===== src/rtl/cic_integrator_chain.sv =====
// Cascaded CIC integrator section for an I/Q sample pair: NUM_STAGES wrapping
// accumulators per rail, driven by a ready/valid handshake on both sides.
module cic_integrator_chain #(
  parameter int IN_WIDTH   = 16,
  parameter int OUT_WIDTH  = 32,
  parameter int NUM_STAGES = 4
) (
  input  logic                 i_clock,
  input  logic                 i_reset,
  input  logic                 i_clear,
  input  logic [IN_WIDTH-1:0]  i_inph_data,
  input  logic [IN_WIDTH-1:0]  i_quad_data,
  input  logic                 i_valid,
  output logic                 o_ready,
  output logic [OUT_WIDTH-1:0] o_inph_data,
  output logic [OUT_WIDTH-1:0] o_quad_data,
  output logic                 o_valid,
  input  logic                 i_ready
);

  localparam int FILL_W = $clog2(NUM_STAGES + 1);
  localparam logic [FILL_W-1:0] FILL_MAX  = FILL_W'(NUM_STAGES);
  localparam logic [FILL_W-1:0] FILL_LAST = FILL_W'(NUM_STAGES - 1);

  logic [OUT_WIDTH-1:0] inph_acc [NUM_STAGES];
  logic [OUT_WIDTH-1:0] quad_acc [NUM_STAGES];
  logic [OUT_WIDTH-1:0] inph_ext;
  logic [OUT_WIDTH-1:0] quad_ext;
  logic [FILL_W-1:0]    fill_count;
  logic                 adv;

  assign inph_ext = OUT_WIDTH'($signed(i_inph_data));
  assign quad_ext = OUT_WIDTH'($signed(i_quad_data));

  assign o_ready = !o_valid || i_ready;
  assign adv     = i_valid && o_ready;

  assign o_inph_data = inph_acc[NUM_STAGES-1];
  assign o_quad_data = quad_acc[NUM_STAGES-1];

  // Reset and clear flush identical state, so they share one branch.
  always_ff @(posedge i_clock) begin
    if (i_reset || i_clear) begin
      for (int unsigned k = 0; k < NUM_STAGES; k++) begin
        inph_acc[k] <= '0;
        quad_acc[k] <= '0;
      end
      fill_count <= '0;
      o_valid    <= 1'b0;
    end else if (adv) begin
      inph_acc[0] <= inph_acc[0] + inph_ext;
      quad_acc[0] <= quad_acc[0] + quad_ext;
      for (int unsigned k = 1; k < NUM_STAGES; k++) begin
        inph_acc[k] <= inph_acc[k] + inph_acc[k-1];
        quad_acc[k] <= quad_acc[k] + quad_acc[k-1];
      end
      if (fill_count != FILL_MAX) begin
        fill_count <= fill_count + 1'b1;
      end
      if (fill_count >= FILL_LAST) begin
        o_valid <= 1'b1;
      end
    end else if (o_valid && i_ready) begin
      o_valid <= 1'b0;
    end
  end

endmodule


===== config.mk =====
export PLATFORM = ihp-sg13g2
export DESIGN_NAME = cic_integrator_chain
export DESIGN_NICKNAME = d
export VERILOG_FILES = /design/src/rtl/cic_integrator_chain.sv
export SDC_FILE = /design/constraint.sdc
export NUM_CORES = 1
export LEC_CHECK = 0
export BUFFER_PORTS_ARGS = -buffer_cell sg13g2_buf_2
export CAP_MARGIN = 10
export CORE_MARGIN = 25
export CORE_UTILIZATION = 66
export DETAILED_ROUTE_END_ITERATION = 6
export PLACE_DENSITY = 0.86
export SLEW_MARGIN = 10
export SYNTH_ARGS = -nofsm -noshare
export SYNTH_HDL_FRONTEND = slang
export SYNTH_SLANG_ARGS = --single-unit

===== constraint.sdc =====
create_clock -name i_clock -period 4.8 [get_ports i_clock]
set_input_delay 0.96 -clock i_clock [delete_from_list [all_inputs] [get_ports i_clock]]
set_output_delay 0.96 -clock i_clock [all_outputs]
set_load 0.03 [all_outputs]

* Word level (Yosys, flattened, before mapping)
Memory sizes are Yosys's and may differ from the RTL's.
Index checks and enable logic that the tools add are counted.
** Operators by class
- Equality and inequality tests :: 2
- $lt $le $gt $ge :: 1
- Reduce and logical (&&, ||, !) cells :: 8
- Bitwise operators :: 8
- Muxes and demuxes :: 16
- Add/subtract/negate cells :: 9
** Operator list (count)
- adder 32 bit :: 8
- 2-to-1 mux 32 bit :: 8
- 2-to-1 mux 1 bit :: 8
- OR 1 bit :: 8
- AND reduction 2 bit :: 2
- adder 3 x 1 -> 3 bit (second input constant) :: 1
- >= comparator 3 x 2 -> 1 bit (second input constant) :: 1
- inequality test 3 bit (second input constant) :: 1
- logical AND 1 bit :: 2
- logical OR 1 bit :: 2
- inequality test 2 x 1 -> 1 bit (second input constant) :: 1
- nonzero test 2 bit :: 1
- zero test 1 bit :: 1
** Word-level totals
- Memory bits (writable) :: 256
- Logic and storage cells :: 48
- Register bits after elaboration :: 4
- Input bits :: 37
- Memories kept :: 2
- Output and inout port bits :: 66
** Memory list
- inph_acc :: depth 4, width 32, read ports 4, clocked after memory_dff 0, write ports 4, line 25 : logic [OUT_WIDTH-1:0] inph_acc [NUM_STAGES];
- quad_acc :: depth 4, width 32, read ports 4, clocked after memory_dff 0, write ports 4, line 26 : logic [OUT_WIDTH-1:0] quad_acc [NUM_STAGES];

* Longest topological paths before layout
- Word-level depth :: 7
- Mapped depth :: 23
- Depth with buffers taken out :: 17

* Worst setup path before layout
OpenSTA, ideal clock, no wires.
- Kind :: input-to-reg
- From :: in i_inph_data[0]
- To :: mem inph_acc[0][23]
- Stages on the path :: 21
- Library setup time :: 122 ps
- Data required time :: 4678 ps
- Data arrival time :: 3335 ps
- Setup slack :: 1343 ps
- Buffers on the path :: 4
- Path through :: a21o_1 a221oi_1 o21ai_1 a21o_1 o21ai_1 a221oi_1 or3_1 buf_2 a221oi_1 a221oi_1 or4_1 buf_2 a221oi_1 buf_2 or2_1 buf_8 nand4_1 a22oi_1 mux2_1 xnor2_1 nor2_1
** RTL lines
- from (decl) :: line 11 : input logic [IN_WIDTH-1:0] i_inph_data,
- to (decl) :: line 25

==> PnR_summary.wiki <==
{| class="wikitable"
! Metric !! Value
|-
| Run status || finished clean
|-
| Number of antenna cells inserted || 0
|-
| Via count of the routed design || 19410
|-
| Latest clock arrival within the worst-skew pair || around 0.32 ns
|-
| Clock period minus final worst setup slack || 3.780 ns
|-
| Maximum clock insertion buffer count || 3
|-
| Max-fanout violation count || 0
|-
| Synth Instances || 3020
|-
| Actual slew at the worst max-slew pin || 0.6277 ns
|-
| Sum Neg Setup Slack || 0 ns
|-
| Post-CTS Hold Buffers || 0
|-
| Metal2 wire length || ~40 mm
|-
| Number of warnings reported in the yosys synthesis log || 1
|-
| Initial antenna violation count || 0
|-
| Setup skew after layout || 0.01299 ns
|-
| Final layout net count || 3249
|-
| Placer congestion estimate || 0.4948
|-
| Final ANT Viol Nets || 0
|-
| Register area share after synthesis || 0.3249
|-
| Achievable frequency || 0.2645 GHz
|-
| Critical path class || input port to register
|-
| Cell type contributing the most total cell area after synthesis || dfrbpq_1
|-
| Total of endpoints with negative setup slack in the final report || 0
|-
| Boundary pin count || 103
|-
| Full die area || around 0.086 sq mm
|-
| Via count of the first global-routing pass || 18270
|-
| Final cell area excluding filler cells || 0.04218 sq mm
|-
| LEAKAGE || 1249 nW
|-
| RSZ-0062 raised after global routing || no
|-
| Worst endpoint data arrival time || 3.96 ns
|-
| Data required time of the worst path || 4.98 ns
|-
| Synthesized area || 0.03920 sq mm
|-
| Setup WS pre-CTS || 0.7935 ns
|-
| Number of unique standard cell types used by synthesis || 37
|-
| Number of rows in the core area || 64
|-
| Standard cell area after detailed placement || 0.04014 sq mm
|-
| Die X-Extent || roughly 300 um
|-
| Clock H-tree levels || 3
|-
| Worst-case setup margin in the final layout || 1.020 ns
|-
| Design Power || 0.005351 W
|-
| Pwr dens || 126.9 mW/mm^2
|-
| Layout Area Growth over Synthesis || 7.600%
|-
| Metal3 WL || 25.96 mm
|-
| Routed wire length || 68.72 mm
|-
| Ratio of final minimum period to clock period || 0.7875
|-
| Capturing element type of the critical path || register
|-
| DRC || 0
|-
| 1st-iter DRT viols || 1277
|-
| Routed length per instance || 21.35 um
|-
| Count of input and output buffers || about 100
|-
| Max transition margin || 0.7497
|-
| Max Cap Viol || 0
|-
| Die H || just under 300 um
|-
| Post-CTS Resized || 0
|-
| Metal4 routed wirelength || 3.479 mm
|-
| Vias per cell || 6.032
|-
| CTS Root Cell || buf_8
|-
| Initial core utilization || 0.6671
|-
| Setup Fix Bufs, Post-CTS || 0
|-
| Worst-path fanout max || 6
|-
| Clock Sinks || 260
|-
| Clock transition at path regs || 0.02 ns
|-
| VDD IR-drop max || 0.003467 V
|-
| Congestion Overflow GR || 0
|-
| Tap cells || 0
|-
| Final number of hold-violating endpoints || 0
|-
| Synthesized area divided by synthesized cell count || 12.98 sq um
|-
| Worst Setup Start Kind || input port
|-
| Number of iterations in the first detailed-routing pass || 5
|-
| DP HPWL || 53.01 mm
|-
| Area fraction of the dominant cell type after synthesis || 0.3249
|-
| Final Max Tran Viols || 0
|-
| Fraction of final layout cells with drive strength greater than 1 || 0.05283
|-
| Hold WC Path Type || register to register
|-
| Area contributors post-synth || dfrbpq_1 (32%), xnor2_1 (13%), nor2_1 (12%)
|-
| Flop and latch count out of synthesis || 260
|-
| Post-Route Hold Slack || 0.3330 ns
|-
| Largest net degree at the start of global routing || 9
|-
| Clock buffers created by TritonCTS || 42
|-
| Aggregate global-route resource usage || 0.1038
|-
| First-pass GRT wire length || 112.7 mm
|-
| TritonCTS clock tree || built
|-
| Area of the core region || 0.05876 sq mm
|}
-- cells in the mapped netlist --
| library cell | instances |
|---|---|
| nor2_1 | 628 |
| xnor2_1 | 338 |
| buf_1 | 294 |
| dfrbpq_1 | 260 |
| o21ai_1 | 190 |
| a21oi_1 | 178 |
| nand2_1 | 177 |
| xor2_1 | 103 |
| inv_1 | 98 |
| nor3_1 | 91 |
| nand3_1 | 87 |
| and2_1 | 64 |
| or2_1 | 62 |
| a21o_1 | 55 |
| buf_2 | 54 |
| a221oi_1 | 40 |
| nand2b_1 | 37 |
| nor4_1 | 35 |
| a22oi_1 | 32 |
| nor2b_1 | 29 |
| or3_1 | 29 |
| nand4_1 | 28 |
| and3_1 | 25 |
| nand3b_1 | 17 |
| buf_4 | 13 |
| and4_1 | 11 |
| mux2_1 | 11 |
| or4_1 | 10 |
| a21oi_2 | 7 |
| nor3_2 | 4 |
| nor4_2 | 4 |
| buf_8 | 3 |
| buf_16 | 2 |
| and3_2 | 1 |
| nand2_2 | 1 |
| nor2_2 | 1 |
| tiehi | 1 |
-- cell type report --
type / count / area (sq um)
Clock buffer: 49 / 2027
Clock inverter: 1 / 10.89
Fill cell: 2739 / 16580
Inverter: 98 / 533.4
Multi-Input combinational cell: 2295 / 22950
Sequential cell: 260 / 12740
Tie cell: 260 / 1887
Timing Repair Buffer: 255 / 2036
-- registers in the layout, indices dropped and copies added, names as in the netlist --
signal      count
quad_acc      128
inph_acc      128
o_valid         1
fill_count      3
-- layout by cell type, fill, tap and decap left out, drive strengths merged, types with 62 or more instances in the layout --
cell and count:
or2 62, a21oi 185, nand2 178, tiehi 260, o21ai 190, and2 64
dfrbpq 260, inv 99, xor2 103, xnor2 338, nand3 87, buf 304
nor3 95, nor2 629
-- worst paths after layout --
| check | startpoint | cells after the start | slack (ns) | to |
|---|---|---|---|---|
| worst max register to register | quad_acc[0][0]$_SDFFCE_PN0P_ | 17 | 1.50 | quad_acc[0][31]$_SDFFCE_PN0P_ |
| worst min-delay path | quad_acc[0][31]$_SDFFCE_PN0P_ | 2 | 0.33 | quad_acc[0][31]$_SDFFCE_PN0P_ |
| worst min register to register | quad_acc[0][31]$_SDFFCE_PN0P_ | 2 | 0.33 | quad_acc[0][31]$_SDFFCE_PN0P_ |
| worst max-delay path | i_quad_data[1] | 18 | 1.02 | quad_acc[0][31]$_SDFFCE_PN0P_ |
-- layer usage --
layer   vias up  share of wire  track usage
Metal1    10130              -            -
Metal2     8571           0.57       0.2913
Metal3      706           0.38       0.1380
Metal4        9          0.051     0.002611
Metal5        -        0.00077            0
-- power breakdown --
part           internal (W)  switching, W  total (W)
combinational      0.000117      0.000198   0.000315
clock               0.00134      0.000683    0.00203
sequential          0.00297     0.0000332    0.00301
total               0.00444      0.000913    0.00535
-- metrics by stage --
stage	instances	util
final	3218	0.7178
after global routing	3218	0.7178
after CTS	3218	0.7178
after detailed placement	3168	0.6831
after global placement	3168	0.6831
after floorplan	3279	-
-- worst max-delay path, cell delays in order --
cell and delay, ns:
buf_2 0.07, a22oi_1 0.11, or3_1 0.12, nand3_1 0.14, a221oi_1 0.24, o21ai_1 0.10, a21o_1 0.19, a221oi_1 0.38
nor3_1 0.13, or3_1 0.21, a221oi_1 0.39, o21ai_1 0.29, nor3_2 0.13, nand2b_1 0.12, nor4_1 0.14, mux2_1 0.14
xnor2_1 0.09, nor2_1 0.04
-- logic make-up (layout without fill, tap and decap cells) --
group | Yosys count | count (layout) | synth area share
buffers and inverters | 464 | 403 | 0.08948
DFF | 260 | 260 | 0.3249
muxes | 11 | 11 | 0.005092
xor gates and xnor gates | 441 | 441 | 0.1633
AOI/OAI and AO/OA | 502 | 502 | 0.1293
other | 1 | 260 | 0.0001852
and+or+nand+nor | 1341 | 1341 | 0.2877
No activity file was read; power rests on OpenSTA's default activity.
